`config.mk`:
```
export PLATFORM = asap7
export DESIGN_NAME = uart_rx_frame_unpacker_flat
export DESIGN_NICKNAME = d
export VERILOG_FILES = /design/src/rtl/uart_rx_frame_unpacker_if.sv /design/src/rtl/uart_rx_frame_unpacker.sv /design/src/flat_wrapper.sv
export SDC_FILE = /design/constraint.sdc
export NUM_CORES = 1
export LEC_CHECK = 0
export ABC_AREA = 0
export ABC_CLOCK_PERIOD_IN_PS = 1560
export BUFFER_PORTS_ARGS = -buffer_cell BUFx2_ASAP7_75t_R
export CORE_ASPECT_RATIO = 1.1
export CORE_MARGIN = 1
export CORE_UTILIZATION = 61
export CORNER = WC
export CTS_CLUSTER_DIAMETER = 20
export CTS_CLUSTER_SIZE = 8
export DETAILED_ROUTE_END_ITERATION = 7
export PLACE_DENSITY = 0.83
export SETUP_SLACK_MARGIN = 15.0
export SLEW_MARGIN = 5
export SYNTH_ARGS = -nofsm -noshare
export SYNTH_HDL_FRONTEND = slang
export SYNTH_SLANG_ARGS = --single-unit
```
`constraint.sdc`:
```
# times in ps, capacitances in fF
create_clock -name CLK -period 1560 [get_ports CLK]
set_input_delay 390 -clock CLK [delete_from_list [all_inputs] [get_ports CLK]]
set_output_delay 390 -clock CLK [all_outputs]
set_load 5 [all_outputs]
```
`src/rtl/uart_rx_frame_unpacker_if.sv`:
```
// Frame-capture inputs and byte-stream outputs of uart_rx_frame_unpacker.
// master = the unpacker itself; slave = the receiver/consumer side.
interface uart_rx_frame_unpacker_if #(
  parameter int BYTE_SIZE    = 8,
  parameter int MAX_MSG_LEN  = 255,
  parameter int DATA_BYTES   = $clog2(MAX_MSG_LEN),
  parameter int IN_DATA_SIZE = DATA_BYTES * BYTE_SIZE,
  parameter int DROP_CNT_W   = 8
);
  logic [BYTE_SIZE-1:0]    i_opt;
  logic [BYTE_SIZE-1:0]    i_len;
  logic [IN_DATA_SIZE-1:0] i_data;
  logic                    i_valid;
  logic [BYTE_SIZE-1:0]    m_data;
  logic                    m_valid;
  logic                    m_ready;
  logic                    m_first;
  logic                    m_last;
  logic [BYTE_SIZE-1:0]    m_opt;
  logic                    o_busy;
  logic [DROP_CNT_W-1:0]   o_drop_cnt;

  modport master (
    input  i_opt, i_len, i_data, i_valid, m_ready,
    output m_data, m_valid, m_first, m_last, m_opt, o_busy, o_drop_cnt
  );

  modport slave (
    output i_opt, i_len, i_data, i_valid, m_ready,
    input  m_data, m_valid, m_first, m_last, m_opt, o_busy, o_drop_cnt
  );
endinterface

```
`src/rtl/uart_rx_frame_unpacker.sv`:
```
// Two-slot frame buffer replaying received UART frames as a valid/ready byte stream.
// Define UART_UNPACK_HDR_EN to prefix every frame with opt and len header beats.
module uart_rx_frame_unpacker #(
  parameter int BYTE_SIZE    = 8,
  parameter int MAX_MSG_LEN  = 255,
  parameter int DATA_BYTES   = $clog2(MAX_MSG_LEN),
  parameter int IN_DATA_SIZE = DATA_BYTES * BYTE_SIZE,
  parameter int DROP_CNT_W   = 8
) (
  input  logic CLK,
  input  logic RST,
  uart_rx_frame_unpacker_if.master bus
);
  localparam int CNT_W = $clog2(DATA_BYTES + 2);

`ifdef UART_UNPACK_HDR_EN
  typedef enum logic [1:0] {S_IDLE, S_HDR_OPT, S_HDR_LEN, S_DATA} state_t;
`else
  typedef enum logic {S_IDLE, S_DATA} state_t;
`endif

  state_t                  state_q, state_d;
  logic [CNT_W-1:0]        beat_q, beat_d;
  logic                    m_valid_q, m_valid_d;
  logic                    m_first_q, m_first_d;
  logic                    m_last_q, m_last_d;
  logic [BYTE_SIZE-1:0]    m_data_q, m_data_d;
  logic [BYTE_SIZE-1:0]    m_opt_q, m_opt_d;
  logic [DROP_CNT_W-1:0]   drop_cnt_q, drop_cnt_d;
  logic                    rd_ptr_q, rd_ptr_d;
  logic                    wr_ptr_q, wr_ptr_d;
  logic [1:0]              slot_full_q, slot_full_d;
  logic [BYTE_SIZE-1:0]    slot_opt_q [2];
  logic [BYTE_SIZE-1:0]    slot_opt_d [2];
  logic [BYTE_SIZE-1:0]    slot_len_q [2];
  logic [BYTE_SIZE-1:0]    slot_len_d [2];
  logic [IN_DATA_SIZE-1:0] slot_data_q [2];
  logic [IN_DATA_SIZE-1:0] slot_data_d [2];

  logic [CNT_W-1:0]        n_in, n_rd, n_src;
  logic [BYTE_SIZE-1:0]    src_opt;
  logic [IN_DATA_SIZE-1:0] src_data;
  logic                    storable, xfer, frame_done, wr_en;
  logic [1:0]              full_after_free;

  function automatic logic [CNT_W-1:0] clip_len(input logic [BYTE_SIZE-1:0] len);
    if (len > BYTE_SIZE'(DATA_BYTES)) return CNT_W'(DATA_BYTES);
    return CNT_W'(len);
  endfunction

  // Beat k of an n-byte payload; the newest byte sits in the low bits.
  function automatic logic [BYTE_SIZE-1:0] beat_byte(input logic [IN_DATA_SIZE-1:0] data,
                                                     input logic [CNT_W-1:0] n,
                                                     input logic [CNT_W-1:0] k);
    logic [CNT_W-1:0] pos;
    pos = n - k - 1'b1;
    return BYTE_SIZE'(data >> (int'(pos) * BYTE_SIZE));
  endfunction

  always_comb begin
    state_d     = state_q;
    beat_d      = beat_q;
    m_valid_d   = m_valid_q;
    m_first_d   = m_first_q;
    m_last_d    = m_last_q;
    m_data_d    = m_data_q;
    m_opt_d     = m_opt_q;
    drop_cnt_d  = drop_cnt_q;
    rd_ptr_d    = rd_ptr_q;
    wr_ptr_d    = wr_ptr_q;
    slot_opt_d  = slot_opt_q;
    slot_len_d  = slot_len_q;
    slot_data_d = slot_data_q;

    n_in = clip_len(bus.i_len);
    n_rd = clip_len(slot_len_q[rd_ptr_q]);
`ifdef UART_UNPACK_HDR_EN
    storable = 1'b1;
`else
    storable = (n_in != '0);
`endif
    xfer       = m_valid_q && bus.m_ready;
    frame_done = xfer && m_last_q;

    // A slot freed by the last beat is writable in that same cycle.
    full_after_free = slot_full_q;
    if (frame_done) begin
      full_after_free[rd_ptr_q] = 1'b0;
      rd_ptr_d                  = ~rd_ptr_q;
    end
    wr_en       = bus.i_valid && storable && !full_after_free[wr_ptr_q];
    slot_full_d = full_after_free;
    if (wr_en) begin
      slot_opt_d[wr_ptr_q]  = bus.i_opt;
      slot_len_d[wr_ptr_q]  = bus.i_len;
      slot_data_d[wr_ptr_q] = bus.i_data;
      slot_full_d[wr_ptr_q] = 1'b1;
      wr_ptr_d              = ~wr_ptr_q;
    end
    if (bus.i_valid && storable && !wr_en && (drop_cnt_q != '1))
      drop_cnt_d = drop_cnt_q + 1'b1;

    // With the read slot empty the buffer is empty, so wr_ptr == rd_ptr and the
    // frame arriving now is the one to start: bypass it for one-cycle latency.
    if (slot_full_q[rd_ptr_q]) begin
      src_opt  = slot_opt_q[rd_ptr_q];
      src_data = slot_data_q[rd_ptr_q];
      n_src    = n_rd;
    end else begin
      src_opt  = bus.i_opt;
      src_data = bus.i_data;
      n_src    = n_in;
    end

    case (state_q)
      S_IDLE: begin
        if (slot_full_q[rd_ptr_q] || wr_en) begin
          m_valid_d = 1'b1;
          m_first_d = 1'b1;
          m_opt_d   = src_opt;
          beat_d    = '0;
`ifdef UART_UNPACK_HDR_EN
          state_d   = S_HDR_OPT;
          m_data_d  = src_opt;
          m_last_d  = 1'b0;
`else
          state_d   = S_DATA;
          m_data_d  = beat_byte(src_data, n_src, '0);
          m_last_d  = (n_src == CNT_W'(1));
`endif
        end
      end
`ifdef UART_UNPACK_HDR_EN
      S_HDR_OPT: begin
        if (xfer) begin
          state_d   = S_HDR_LEN;
          m_data_d  = slot_len_q[rd_ptr_q];
          m_first_d = 1'b0;
          m_last_d  = (n_rd == '0);
        end
      end
      S_HDR_LEN: begin
        if (xfer) begin
          if (m_last_q) begin
            state_d   = S_IDLE;
            m_valid_d = 1'b0;
            m_last_d  = 1'b0;
          end else begin
            state_d  = S_DATA;
            beat_d   = '0;
            m_data_d = beat_byte(slot_data_q[rd_ptr_q], n_rd, '0);
            m_last_d = (n_rd == CNT_W'(1));
          end
        end
      end
`endif
      S_DATA: begin
        if (xfer) begin
          m_first_d = 1'b0;
          if (m_last_q) begin
            state_d   = S_IDLE;
            m_valid_d = 1'b0;
            m_last_d  = 1'b0;
          end else begin
            beat_d   = beat_q + 1'b1;
            m_data_d = beat_byte(slot_data_q[rd_ptr_q], n_rd, beat_d);
            m_last_d = (beat_d == n_rd - 1'b1);
          end
        end
      end
      default: state_d = S_IDLE;
    endcase
  end

  always_ff @(posedge CLK or posedge RST) begin
    if (RST) begin
      state_q     <= S_IDLE;
      beat_q      <= '0;
      m_valid_q   <= 1'b0;
      m_first_q   <= 1'b0;
      m_last_q    <= 1'b0;
      m_data_q    <= '0;
      m_opt_q     <= '0;
      drop_cnt_q  <= '0;
      rd_ptr_q    <= 1'b0;
      wr_ptr_q    <= 1'b0;
      slot_full_q <= '0;
      slot_opt_q  <= '{default: '0};
      slot_len_q  <= '{default: '0};
      slot_data_q <= '{default: '0};
    end else begin
      state_q     <= state_d;
      beat_q      <= beat_d;
      m_valid_q   <= m_valid_d;
      m_first_q   <= m_first_d;
      m_last_q    <= m_last_d;
      m_data_q    <= m_data_d;
      m_opt_q     <= m_opt_d;
      drop_cnt_q  <= drop_cnt_d;
      rd_ptr_q    <= rd_ptr_d;
      wr_ptr_q    <= wr_ptr_d;
      slot_full_q <= slot_full_d;
      slot_opt_q  <= slot_opt_d;
      slot_len_q  <= slot_len_d;
      slot_data_q <= slot_data_d;
    end
  end

  assign bus.m_data     = m_data_q;
  assign bus.m_valid    = m_valid_q;
  assign bus.m_first    = m_first_q;
  assign bus.m_last     = m_last_q;
  assign bus.m_opt      = m_opt_q;
  assign bus.o_busy     = |slot_full_q;
  assign bus.o_drop_cnt = drop_cnt_q;
endmodule

```
`src/flat_wrapper.sv`:
```
// flat-port wrapper written by rule: the top's interface ports become plain ports
module uart_rx_frame_unpacker_flat 
#(
  parameter int BYTE_SIZE    = 8,
  parameter int MAX_MSG_LEN  = 255,
  parameter int DATA_BYTES   = $clog2(MAX_MSG_LEN),
  parameter int IN_DATA_SIZE = DATA_BYTES * BYTE_SIZE,
  parameter int DROP_CNT_W   = 8
)
  (CLK, RST, bus_i_opt, bus_i_len, bus_i_data, bus_i_valid, bus_m_ready, bus_m_data, bus_m_valid, bus_m_first, bus_m_last, bus_m_opt, bus_o_busy, bus_o_drop_cnt);
  uart_rx_frame_unpacker_if #(.BYTE_SIZE(BYTE_SIZE), .MAX_MSG_LEN(MAX_MSG_LEN), .DATA_BYTES(DATA_BYTES), .IN_DATA_SIZE(IN_DATA_SIZE), .DROP_CNT_W(DROP_CNT_W)) bus_i ();
  input  logic CLK;
  input  logic RST;
  input wire logic [$bits(bus_i.i_opt)-1:0] bus_i_opt;
  input wire logic [$bits(bus_i.i_len)-1:0] bus_i_len;
  input wire logic [$bits(bus_i.i_data)-1:0] bus_i_data;
  input wire logic [$bits(bus_i.i_valid)-1:0] bus_i_valid;
  input wire logic [$bits(bus_i.m_ready)-1:0] bus_m_ready;
  output wire logic [$bits(bus_i.m_data)-1:0] bus_m_data;
  output wire logic [$bits(bus_i.m_valid)-1:0] bus_m_valid;
  output wire logic [$bits(bus_i.m_first)-1:0] bus_m_first;
  output wire logic [$bits(bus_i.m_last)-1:0] bus_m_last;
  output wire logic [$bits(bus_i.m_opt)-1:0] bus_m_opt;
  output wire logic [$bits(bus_i.o_busy)-1:0] bus_o_busy;
  output wire logic [$bits(bus_i.o_drop_cnt)-1:0] bus_o_drop_cnt;
  assign bus_i.i_opt = bus_i_opt;
  assign bus_i.i_len = bus_i_len;
  assign bus_i.i_data = bus_i_data;
  assign bus_i.i_valid = bus_i_valid;
  assign bus_i.m_ready = bus_m_ready;
  assign bus_m_data = bus_i.m_data;
  assign bus_m_valid = bus_i.m_valid;
  assign bus_m_first = bus_i.m_first;
  assign bus_m_last = bus_i.m_last;
  assign bus_m_opt = bus_i.m_opt;
  assign bus_o_busy = bus_i.o_busy;
  assign bus_o_drop_cnt = bus_i.o_drop_cnt;
  uart_rx_frame_unpacker #(.BYTE_SIZE(BYTE_SIZE), .MAX_MSG_LEN(MAX_MSG_LEN), .DATA_BYTES(DATA_BYTES), .IN_DATA_SIZE(IN_DATA_SIZE), .DROP_CNT_W(DROP_CNT_W)) u_core (.CLK(CLK), .RST(RST), .bus(bus_i));
endmodule
```
### After elaboration in Yosys (flattened, before gate mapping)

Index checks and enable logic that the tools add are counted.
W data, S select, Z words.

| word-level totals | value |
|---|---|
| register bits after elaboration | 196 |
| bits of input ports | 84 |
| word-level logic and storage cells | 124 |

| cells by class | value |
|---|---|
| add/sub/neg operators | 6 |
| magnitude comparators | 9 |
| equality and inequality tests | 7 |
| shift operators | 2 |
| muxes and demuxes | 57 |
| bitwise operators | 8 |
| reduce and logical (&&, ||, !) cells | 18 |

Operator list:

| cell | count |
|---|---|
| $mux W64 | 5 |
| $bwmux W128 | 1 |
| $shr A64 B7 Y8 | 2 |
| $mux W8 | 11 |
| $demux W64 S1 | 1 |
| $bwmux W16 | 2 |
| $mux W4 | 8 |
| $mux W1 | 18 |
| $gt A8 B4 Y1 const B | 2 |
| $pmux W8 S2 | 1 |
| $sub A4 B1 Y4 const B | 3 |
| $logic_and A1 B1 Y1 | 9 |
| $add A8 B1 Y8 const B | 1 |
| $demux W8 S1 | 1 |
| $ne A8 B8 Y1 const B | 1 |
| $pmux W1 S2 | 4 |
| $pmux W4 S2 | 1 |
| $ne A2 B2 Y1 const B | 3 |
| $reduce_and A3 Y1 | 2 |
| $add A4 B1 Y4 const B | 1 |
| $eq A4 B1 Y1 const B | 1 |
| $eq A4 B4 Y1 | 1 |
| $ge A2 B2 Y1 const B | 2 |
| $lt A1 B2 Y1 const B | 2 |
| 16 further kinds | 24 |

### Longest topological paths before layout

Gate-level depths: netlist of the first run.

| depth | value |
|---|---|
| depth after elaboration | 14 |
| depth in mapped cells | 14 |
| gate-level depth less buffers | 11 |

### Least setup slack after synthesis of the first run

OpenSTA, ideal clock, no wires.

| timing | value |
|---|---|
| path kind | input-to-reg |
| start | input port bus_i_len[6] |
| end | register u_core.beat_q[1] |
| library setup time | 33.8 ps |
| arrival time | 803.8 ps |
| slack | 722.5 ps |
| stages | 9 |
| cell sequence | OR5x1 -> OA21x2 -> OA211x2 -> OR3x1 -> BUFx2 -> AND2x2 -> NOR2x1 -> OR3x1 -> AND2x2 |

| on the way | value |
|---|---|
| cells in the longest elaborated chain, start to end | 9 |

RTL lines:

| what | RTL line | source |
|---|---|---|
| start, declared | flat_wrapper.sv:15 | `input wire logic [$bits(bus_i.i_len)-1:0] bus_i_len;` |
| $gt A8 B4 Y1 | uart_rx_frame_unpacker.sv:47 | `if (len > BYTE_SIZE'(DATA_BYTES)) return CNT_W'(DATA_BYTES);` |
| $mux W1 | uart_rx_frame_unpacker.sv:47 |  |
| $mux W4 | uart_rx_frame_unpacker.sv:48 | `return CNT_W'(len);` |
| $reduce_bool A4 Y1 | uart_rx_frame_unpacker.sv:80 | `storable = (n_in != '0);` |
| $logic_and A1 B1 Y1 (2 in series) | uart_rx_frame_unpacker.sv:91 | `wr_en = bus.i_valid && storable && !full_after_free[wr_ptr_q];` |
| $logic_or A1 B1 Y1 | uart_rx_frame_unpacker.sv:117 | `if (slot_full_q[rd_ptr_q] \|\| wr_en) begin` |
| $ne A2 B1 Y1 (no line) | - |  |
| $reduce_and A3 Y1 (no line) | - |  |
| end signal, assigned | uart_rx_frame_unpacker.sv:193 | `beat_q <= beat_d;` |
| end, declared | uart_rx_frame_unpacker.sv:23 | `logic [CNT_W-1:0] beat_q, beat_d;` |

No other way between the ends.
A chain may end at the register's enable or synchronous reset.

### Worst setup path in the final report of the first run

| timing | value |
|---|---|
| start | input port bus_i_len[6] |
| end | register u_core.m_data_q[2] (netlist: u_core.bus.m_data[2]) |

| on the way | value |
|---|---|
| cells in the longest elaborated chain, start to end | 9 |
| elaborated cells between the ends (all ways) | 14 |
| classes of those cells | 1 x add/sub; 1 x order compare; 1 x eq/ne; 1 x shift; 5 x mux; 5 x reduce/logical |

RTL lines:

| what | RTL line | source |
|---|---|---|
| $gt A8 B4 Y1 * | uart_rx_frame_unpacker.sv:47 |  |
| $mux W1 * | uart_rx_frame_unpacker.sv:47 |  |
| $mux W4 * | uart_rx_frame_unpacker.sv:48 |  |
| branches (longest 6 deep; another with $sub A4 B1 Y4) | - |  |
| end signal, assigned | uart_rx_frame_unpacker.sv:197 | `m_data_q <= m_data_d;` |
| end, declared | uart_rx_frame_unpacker.sv:27 | `logic [BYTE_SIZE-1:0] m_data_q, m_data_d;` |

Mark *: on every way between the ends. The select of a mux whose other input is x is not followed.

==> flow_metrics.tcl, run 1 <==
set metrics [dict create \
    p_int_uw 508 \
    path_max_fanout 38 \
    hold_violations 0 \
    worstPathCellList "BUFx2, OR5x1, OA21x2, OA211x2, OR3x1, NAND2x1, NOR2x2, OA211x2, AO221x1" \
    dp_hpwl_mm 2.57 \
    dp_cells 1623 \
    final_cell_count_no_fill 1654 \
    netlist_instances 1267 \
    gp_congestion 0.589 \
    insertion_delay_ps 132 \
    cpPeakStageDelay_ps 132 \
    grt_overflow 0 \
    ff2ff_path_depth 10 \
    status "complete, no violations" \
    timing.slew.headroom_pct 3.73 \
    die_w_um 18.1 \
    ys_top_cells_by_area "DFFASRHQNx1 43%, OA21x2 10%, NAND2x1 7.1%, AO21x1 6.0%, OA211x2 4.8%" \
    wl_m4_um 560 \
    cts_sinks 196 \
    grt_pass1_wl_mm 5.91 \
    ant_nets 0 \
    fmax_mhz 1020 \
    p_per_area_nw_per_um2 4180 \
    dr_wl_m3_mm 1.81 \
    skew_ps 10.6 \
    comb_power_share_pct 59.3 \
    post-route-period-util_pct 62.8 \
    async_flop_share_pct 100 \
    critPathRequiredTime_ps 1670 \
    grt_pass1_vias 11514 \
    rr_endpoint "u_core.bus.m_data[2]" \
    diodes 0 \
    cts_resized 0 \
    synth_top_area_share_pct 42.6 \
    die-area_um2 358 \
    cp_num_buf_inv 1 \
    areaGrowthSynthToFinish_pct 11.4 \
    ys.warnings.count 1 \
    cp_slowest_cell "OA211x2" \
    ys_ff_latch 196 \
    cts_made_buffers 17 \
    vias_per_cell 7.70 \
    grt_max_degree 88 \
    finalCriticalPeriod_ps 980 \
    hold_buffers 0 \
    setup_tns_ps 0 \
    cts_tree "done" \
    clockPowerShare_pct 10.8 \
    finalSetupViolCount 0 \
    cp.arrival_ps 1090 \
    synthesis.area_um2 174 \
    rsz0062_at_grt "false" \
    synth_top_area_cell "DFFASRHQNx1" \
    critical_path_depth 9 \
    num_vias 12733 \
    ios 112 \
    maxCapViolCount 0 \
    htree_levels 4 \
    track_usage_pct 12.8 \
    nFillCells 1495 \
    root_buffer "BUFx4" \
    r2r-start "u_core.rd_ptr_q" \
    crit_path_frequent_cell "OA211x2" \
    first_pass_iters 4 \
    sw_frac_of_total_pct 37.2 \
    dr.first_iter.drc_count 472 \
    tightestPinTransition_ps 308 \
    hold_class "reg2reg" \
    final_nets 1597 \
    clkSlewWorstSetupHoldPaths_ps 27 \
    syn_avg_cell_area_um2 0.138 \
    seq_area_frac_synth_pct 42.6 \
    drt-m2-wl_mm 1.28 \
    worst_setup_path_end_kind "flop" \
    p_leak_uw 1.76 \
    io_buffers 111 \
    start_kind "input port" \
    hold_path_end "u_core.bus.o_drop_cnt[7]" \
    die_h_um 19.7 \
    start_util_pct 61.8 \
    hold_depth 1 \
    cp_top_family "simple AND/OR/NAND/NOR gates" \
    seq_power_share_pct 29.9 \
    post-cts-setup-buffers 0 \
    cts_buffer_depth 2 \
    drc 0 \
    rrSetupSlack_ps 644 \
    p_sw_uw 303 \
    row_count 65 \
    coreArea_um2 282 \
    drive_gt1_share_pct 38.6 \
    synth_cell_types 43 \
    critPathKind "in2reg" \
    hold_start "u_core.bus.o_drop_cnt[7]" \
    ys.flop_type "DFFASRHQNx1" \
    postRouteWirelength_mm 3.75 \
    drv_slew 0 \
    wl_per_cell_um 2.27 \
    ir_drop_mv 1.67 \
]
[layout make-up]
| cell class | instances | area, µm² | area share [%] |
|---|---|---|---|
| multi-input combinational | 872 | 88.0 | 45.3 |
| timing repair buffer | 123 | 9.35 | 4.81 |
| clock inverter | 12 | 1.76 | 0.908 |
| sequential | 196 | 74.3 | 38.2 |
| clock buffer | 19 | 3.78 | 1.94 |
| inverter | 106 | 4.72 | 2.43 |
| tie | 196 | 8.57 | 4.41 |
| tap | 130 | 3.79 | 1.95 |
[Yosys cell counts (2+ instances only)]
| cell type | number |
|---|---|
| OAI21x1 | 6 |
| BUFx6f | 4 |
| NOR2x1 | 53 |
| XNOR2x1 | 3 |
| AO22x1 | 16 |
| INVx1 | 105 |
| BUFx2 | 78 |
| AOI21x1 | 9 |
| AOI211x1 | 10 |
| OR4x1 | 6 |
| OA33x2 | 13 |
| AO21x2 | 3 |
| OR3x1 | 14 |
| AND5x1 | 2 |
| OR2x2 | 67 |
| AND2x2 | 74 |
| NAND2x1 | 142 |
| AND4x1 | 14 |
| AO21x1 | 119 |
| OA22x2 | 5 |
| AO221x1 | 19 |
| AO32x1 | 9 |
| BUFx3 | 8 |
| XNOR2x2 | 14 |
| DFFASRHQNx1 | 196 |
| OA211x2 | 72 |
| XOR2x2 | 2 |
| AND3x1 | 14 |
| OA21x2 | 176 |
[layer usage]
layer	vias up	global-route usage, %	part of all wire (%)
M1	4642	-	-
M2	6917	32.4	34
M3	1057	24.8	48
M4	117	3.41	15
M5	0	2.64	2.8
M6	0	0	0
M7	-	0	0
[registers in the layout, summed over array words and instances (netlist names)]
| signal | flops |
|---|---|
| u_core.bus.m_opt | 8 |
| u_core.bus.m_valid | 1 |
| u_core.bus.o_drop_cnt | 8 |
| u_core.bus.m_data | 8 |
| u_core.bus.m_first | 1 |
| u_core.bus.m_last | 1 |
| u_core.wr_ptr_q | 1 |
| u_core.slot_full_q | 2 |
| u_core.beat_q | 4 |
| u_core.slot_opt_q | 16 |
| u_core.rd_ptr_q | 1 |
| u_core.state_q | 1 |
| u_core.slot_len_q | 16 |
| u_core.slot_data_q | 128 |
[cells in the final DEF, fill, tap and decap left out, drive strengths merged, types with 17 or more instances in the layout]
cell type	count
NAND2	142
BUF	142
TIEHI	196
OR2	67
DFFASRHQN	196
AND2	75
XNOR2	17
INV	115
AO21	122
AO221	19
OA211	72
OA21	176
NOR2	54
[worst max-delay path by stage]
| stage | startpoint | to |
|---|---|---|
| floorplan | RST | u_core.beat_q[0] |
| global placement | bus_i_len[6] | u_core.bus.m_data[5] |
| detailed placement | bus_i_len[6] | u_core.bus.m_data[2] |
| CTS | bus_i_len[6] | u_core.bus.m_data[2] |
| global route | bus_i_len[6] | u_core.bus.m_data[2] |
| finish | bus_i_len[6] | u_core.bus.m_data[2] |
[metrics by stage]
step | cell area, µm² | util [%] | hold slack, ps | total power [µW] | worst slack (ps)
finish | 194 | 68.8 | 90.0 | 813 | 580
global route | 194 | 68.8 | 94.4 | 838 | 564
CTS | 194 | 68.8 | 91.9 | 808 | 593
detailed placement | 189 | 66.8 | 90.5 | 721 | 467
global placement | 189 | 66.8 | 89.4 | 715 | 478
floorplan | 183 | - | 85.8 | 675 | 224
[kinds of logic (layout without fill, tap and decap cells)]
group                    after synthesis  in the layout  share of synthesized area (%)
XOR/XNOR                              19             19                           1.77
AND/OR/NAND/NOR                      391            391                           20.0
flip-flops                           196            196                           42.6
adder cells (fa/ha/maj)                2              2                          0.192
other                                  1            196                         0.0251
buffers and inverters                198            260                           6.90
AO/OA/AOI/OAI                        460            460                           28.5
[power by group through the flow]
| stage | logic, µW | registers, µW | clock network [µW] |
|---|---|---|---|
| after detailed placement | 475 | 246 | 0 |
| after CTS | 477 | 243 | 88.0 |
| after global routing | 500 | 247 | 91.5 |
| after global placement | 470 | 245 | 0 |
| final | 482 | 243 | 87.9 |
| after floorplan | 434 | 241 | 0 |
No activity file was read; power rests on OpenSTA's default activity.
==> run 2: changes to the inputs <==
--- a/config.mk
+++ b/config.mk
@@ -5,17 +5,17 @@
 export SDC_FILE = /design/constraint.sdc
 export NUM_CORES = 1
 export LEC_CHECK = 0
-export ABC_AREA = 0
-export ABC_CLOCK_PERIOD_IN_PS = 1560
+export ABC_AREA = 1
+export ABC_CLOCK_PERIOD_IN_PS = 900
 export BUFFER_PORTS_ARGS = -buffer_cell BUFx2_ASAP7_75t_R
 export CORE_ASPECT_RATIO = 1.1
 export CORE_MARGIN = 1
-export CORE_UTILIZATION = 61
+export CORE_UTILIZATION = 55
 export CORNER = WC
 export CTS_CLUSTER_DIAMETER = 20
 export CTS_CLUSTER_SIZE = 8
 export DETAILED_ROUTE_END_ITERATION = 7
-export PLACE_DENSITY = 0.83
+export PLACE_DENSITY = 0.79
 export SETUP_SLACK_MARGIN = 15.0
 export SLEW_MARGIN = 5
 export SYNTH_ARGS = -nofsm -noshare
==> constraint.sdc (replaced) <==
# times in ps, capacitances in fF
create_clock -name CLK -period 900 [get_ports CLK]
set_input_delay 225 -clock CLK [delete_from_list [all_inputs] [get_ports CLK]]
set_output_delay 225 -clock CLK [all_outputs]
set_load 5 [all_outputs]
==> run 2 against run 1 <==
Design area grew 8.8%. Worst setup slack worse by 520 ps. Combinational power up 120%. Sequential share of layout area down 3.1 points. Critical path depth is 4 higher. Largest cell class unchanged. Highest routed layer unchanged.
==> flow_metrics.tcl, run 2 <==
set metrics [dict create \
    first_pass_iters 4 \
    worst_setup_path_end_kind "flop" \
    insertion_delay_ps 135 \
    track_usage_pct 12.3 \
    die_w_um 19.7 \
    start_kind "flop" \
    netlist_instances 1428 \
    cts_made_buffers 17 \
    synth.most_common_cell "AO21x1" \
    post-route-period-util_pct 93.0 \
    cp.arrival_ps 936 \
    hold_buffers 0 \
    critPathKind "reg2reg" \
    htree_levels 4 \
    gp_congestion 0.608 \
    synth_top_area_cell "DFFASRHQNx1" \
    synthesis.area_um2 189 \
    finalSetupViolCount 0 \
    postRouteWirelength_mm 4.17 \
    tightestPinTransition_ps 308 \
    finalCriticalPeriod_ps 837 \
    areaGrowthSynthToFinish_pct 12.0 \
    grt_overflow 0 \
    critPathRequiredTime_ps 999 \
    cts_buffer_depth 2 \
    maxCapViolCount 0 \
    ir_drop_mv 2.69 \
    die_h_um 21.4 \
    start_util_pct 55.9 \
    r2r-start "u_core.rd_ptr_q" \
    async_flop_share_pct 100 \
    skew_ps 10.2 \
    setup_tns_ps 0 \
    seq_area_frac_synth_pct 39.4 \
    mostFrequentLayoutCells "292 x AO21x1, 256 x NOR2x1, 196 x DFFASRHQNx1, 196 x TIEHIx1, 117 x BUFx2" \
    root_buffer "BUFx4" \
    diodes 0 \
    cts_tree "done" \
    status "complete, no violations" \
    io_buffers 111 \
    wl_per_cell_um 2.27 \
    grt_pass1_wl_mm 6.61 \
    fmax_mhz 1190 \
    row_count 71 \
    dr_wl_m3_mm 2.12 \
    ios 112 \
    syn_avg_cell_area_um2 0.132 \
    ant_nets 0 \
    synth_top_area_share_pct 39.4 \
    ys_top_cells_by_area "DFFASRHQNx1 39%, AO21x1 14%, NOR2x1 12%, AOI21x1 6.0%, NAND3x1 5.9%" \
    cts_resized 0 \
    grt_pass1_vias 12254 \
    synth_cell_types 28 \
    hold_violations 0 \
    nFillCells 1806 \
    reg_top3 "u_core.slot_data_q x128, u_core.slot_len_q x16, u_core.slot_opt_q x16" \
    final_common_cell "AO21x1" \
    p_leak_uw 1.85 \
    hold_start "u_core.bus.m_opt[6]" \
    ys_ff_latch 196 \
    dr.first_iter.drc_count 320 \
    num_vias 13516 \
    cts_sinks 196 \
    crit_path_start "u_core.rd_ptr_q" \
    cpPeakStageDelay_ps 160 \
    wl_m4_um 477 \
    die-area_um2 421 \
    dp_hpwl_mm 2.98 \
    ys.warnings.count 1 \
    drc 0 \
    p_per_area_nw_per_um2 7720 \
    rsz0062_at_grt "false" \
    largest_register "u_core.slot_data_q" \
    drv_slew 0 \
    vias_per_cell 7.35 \
    grt_max_degree 92 \
    cp_slowest_cell "DFFASRHQNx1" \
    ys.flop_type "DFFASRHQNx1" \
    worstPathCellList "BUFx2, NAND2x1, OAI21x1, INVx1, AOI21x1, NOR3x1, FAx1, BUFx2, AOI21x1, OAI21x1, NAND2x1, AOI21x1, AOI21x1" \
    crit_path_frequent_cell "AOI21x1" \
    drt-m2-wl_mm 1.47 \
    utilization_pct 62.7 \
    synth_common_cells "293 x AO21x1, 256 x NOR2x1, 196 x DFFASRHQNx1, 114 x INVx1, 101 x AND2x2" \
    total_power_uw 1630 \
    largest_register_ffs 128 \
    clkSlewWorstSetupHoldPaths_ps 29 \
    path_max_fanout 16 \
    post-cts-setup-buffers 0 \
    timing.slew.headroom_pct 3.64 \
    final_nets 1769 \
    cp_top_family "buffers and inverters" \
    drive_gt1_share_pct 17.7 \
    hold_class "reg2reg" \
    cp_num_buf_inv 3 \
    coreArea_um2 337 \
]
==> run 2: worst paths after layout <==
check	end	slack, ps	cells after the start
setup reg to reg	u_core.bus.m_data[0]	63	13
hold / removal	u_core.bus.m_opt[6]	101	2
max in group asynchronous	u_core.bus.m_data[0]	542	3
min in group asynchronous	u_core.slot_data_q[30]	145	2
hold reg to reg	u_core.bus.m_opt[6]	101	2
setup / recovery	u_core.bus.m_data[0]	63	13
==> run 2: tightest hold or removal path, delay by kind of cell (launching register included) <==
| family | cells | cell delay [ps] |
|---|---|---|
| buffers and inverters | 1 | 16 |
| AO/OA/AOI/OAI | 1 | 31 |
| flip-flops | 1 | 80 |
==> run 2: cells by family after synthesis <==
logic type / after synthesis / synth area share (%)
flip-flops: 196 / 39.4
XOR/XNOR: 17 / 1.44
other: 1 / 0.0232
buffers and inverters: 212 / 6.51
adder cells (fa/ha/maj): 1 / 0.108
AO/OA/AOI/OAI: 482 / 25.5
AND/OR/NAND/NOR: 519 / 27.1
==> run 2: metal layers <==
layer	vias to the layer above	share of wire [%]	track usage (%)
M1	4992	-	-
M2	7470	35	29.0
M3	964	51	25.6
M4	90	11	2.79
M5	0	2.5	2.91
M6	0	0	0
M7	-	0	0
==> run 2: area by class of cell <==
cell class                      instances  area [µm²]  share of cell area (%)
Sequential cell                       196        74.3                    35.1
Multi-Input combinational cell       1019         102                    48.3
Clock inverter                         15        2.95                    1.39
Tie cell                              196        8.57                    4.05
Clock buffer                           17        3.37                    1.59
Inverter                              118        5.34                    2.52
Tap cell                              142        4.14                    1.96
Timing Repair Buffer                  136        10.7                    5.04
==> run 2: per-stage QoR <==
step	setup slack [ps]	hold WS, ps	cell area [µm²]	std cells
floorplan	59.4	106	197	1623
global placement	91.3	101	205	1807
detailed placement	82.3	102	205	1807
CTS	73.6	103	211	1839
global route	29.3	106	211	1839
finish	62.6	101	211	1839
==> run 2: report_power, final <==
| part | internal (µW) | switching [µW] | leakage (µW) | total, µW |
|---|---|---|---|---|
| Clock | 71.0 | 84.9 | 0.0986 | 156 |
| Sequential | 353 | 80.6 | 0.466 | 434 |
| Combinational | 428 | 612 | 1.29 | 1040 |
==> run 3: changes to the inputs <==
--- a/config.mk
+++ b/config.mk
@@ -8,14 +8,16 @@
 export ABC_AREA = 1
 export ABC_CLOCK_PERIOD_IN_PS = 900
 export BUFFER_PORTS_ARGS = -buffer_cell BUFx2_ASAP7_75t_R
+export CELL_PAD_IN_SITES_DETAIL_PLACEMENT = 1
+export CELL_PAD_IN_SITES_GLOBAL_PLACEMENT = 1
 export CORE_ASPECT_RATIO = 1.1
 export CORE_MARGIN = 1
-export CORE_UTILIZATION = 55
+export CORE_UTILIZATION = 44
 export CORNER = WC
 export CTS_CLUSTER_DIAMETER = 20
 export CTS_CLUSTER_SIZE = 8
 export DETAILED_ROUTE_END_ITERATION = 7
-export PLACE_DENSITY = 0.79
+export PLACE_DENSITY_LB_ADDON = 0.1
 export SETUP_SLACK_MARGIN = 15.0
 export SLEW_MARGIN = 5
 export SYNTH_ARGS = -nofsm -noshare
==> run 3 against run 2 <==
Hold slack better by 1.0 ps. Worst setup slack better by 36 ps. First-iteration DRC count is 24% lower. Sequential share of layout area is 0.36 points lower. Clock-buffer cell count is 4 higher. Global-route usage is 1.1 points lower. Routed wire length is 12% higher. Die area is 22% higher. Sequential power hardly changed.
==> flow_metrics.tcl, run 3 (same netlist as run 2, synthesis figures left out) <==
set metrics [dict create \
    status "complete, no violations" \
    maxCapViolCount 0 \
    insertion_delay_ps 122 \
    root_buffer "BUFx8" \
    start_util_pct 44.3 \
    dp_hpwl_mm 3.36 \
    finalSetupViolCount 0 \
    utilization_pct 50.2 \
    grt_max_degree 93 \
    post-route-period-util_pct 89.1 \
    final_common_cell "AO21x1" \
    path_max_fanout 23 \
    cts_made_buffers 17 \
    cts_sinks 196 \
    diodes 0 \
    grt_overflow 0 \
    critPathKind "reg2reg" \
    critPathRequiredTime_ps 1006 \
    htree_levels 4 \
    reg_top3 "u_core.slot_data_q x128, u_core.slot_len_q x16, u_core.slot_opt_q x16" \
    setup_tns_ps 0 \
    layout_setup_ws_ps 98.5 \
    die-area_um2 516 \
    hold_depth 2 \
    final_nets 1775 \
    clkSlewWorstSetupHoldPaths_ps 21 \
    hold_buffers 0 \
    first_pass_iters 4 \
    finalCriticalPeriod_ps 801 \
    areaGrowthSynthToFinish_pct 13.2 \
    hold_violations 0 \
    ff2ff_path_depth 13 \
    track_usage_pct 11.2 \
    gp_congestion 0.636 \
    p_leak_uw 1.91 \
    p_per_area_nw_per_um2 7910 \
    skew_ps 11.0 \
    hold_class "reg2reg" \
    ir_drop_mv 2.49 \
    wl_per_cell_um 2.50 \
    mostFrequentLayoutCells "292 x AO21x1, 256 x NOR2x1, 196 x DFFASRHQNx1, 196 x TIEHIx1, 126 x BUFx2" \
    fmax_mhz 1250 \
    timing.slew.headroom_pct 15.2 \
    die_w_um 21.7 \
    largest_register_ffs 128 \
    post-cts-setup-buffers 0 \
    num_vias 13472 \
    rsz0062_at_grt "false" \
    ios 112 \
    cts_tree "done" \
    ant_nets 0 \
    cts_resized 0 \
    cp.arrival_ps 907 \
    row_count 80 \
    dp_slack_ps 84.8 \
    grt_pass1_vias 12474 \
    cts_buffer_depth 2 \
    drv_slew 0 \
    postRouteWirelength_mm 4.67 \
    dr.first_iter.drc_count 244 \
    worst_setup_path_end_kind "flop" \
    tightestPinTransition_ps 271 \
    fin_hold_ws_ps 102 \
    coreArea_um2 426 \
    drc 0 \
    vias_per_cell 7.23 \
    die_h_um 23.7 \
    drive_gt1_share_pct 18.0 \
    io_buffers 111 \
    largest_register "u_core.slot_data_q" \
    grt_pass1_wl_mm 7.20 \
    start_kind "flop" \
]
## run 3: report_power, final
group          total, µW  switching [µW]  internal (µW)
Clock                205            87.7            117
Sequential           433            78.7            354
Combinational       1050             619            432
## run 3: worst paths after layout
kind,start,endpoint,slack (ps)
setup reg to reg,u_core.rd_ptr_q,u_core.bus.m_data[5],99
hold / removal,u_core.bus.m_opt[4],u_core.bus.m_opt[4],102
min in group asynchronous,RST,u_core.bus.o_drop_cnt[5],156
max in group asynchronous,RST,u_core.bus.m_data[4],532
setup / recovery,u_core.rd_ptr_q,u_core.bus.m_data[5],99
hold reg to reg,u_core.bus.m_opt[4],u_core.bus.m_opt[4],102
## run 3: cell type report
| cell class | count | area, µm² |
|---|---|---|
| Clock inverter | 11 | 1.53 |
| Tie cell | 196 | 8.57 |
| Timing Repair Buffer | 142 | 11.1 |
| Tap cell | 160 | 4.67 |
| Multi-Input combinational cell | 1019 | 102 |
| Fill cell | 2970 | 212 |
| Inverter | 118 | 5.34 |
| Sequential cell | 196 | 74.3 |
| Clock buffer | 21 | 5.96 |
## run 3: per-layer routing
metal	global-route usage, %	wire (µm)
M7	0	0
M6	0	0
M5	2.99	155
M4	3.08	309
M3	22.0	2270
M2	27.0	1930
## run 3: worst max-delay path: stages (launching register included)
cell and delay, ps:
DFFASRHQNx1 105, BUFx2 88, AND2x2 61, NOR2x1 43
NOR2x1 34, AOI21x1 25, NOR3x1 34, AOI21x1 34
BUFx2 99, NOR2x1 113, AOI22x1 61, NAND3x1 33
NAND2x1 29, AOI21x1 18
## run 3: through the flow
stage	instances	total power, µW	cell area [µm²]
final	1863	1690	214
after global routing	1863	1760	214
after CTS	1863	1700	214
after detailed placement	1831	1490	206
after global placement	1831	1480	206
after floorplan	1623	1340	197
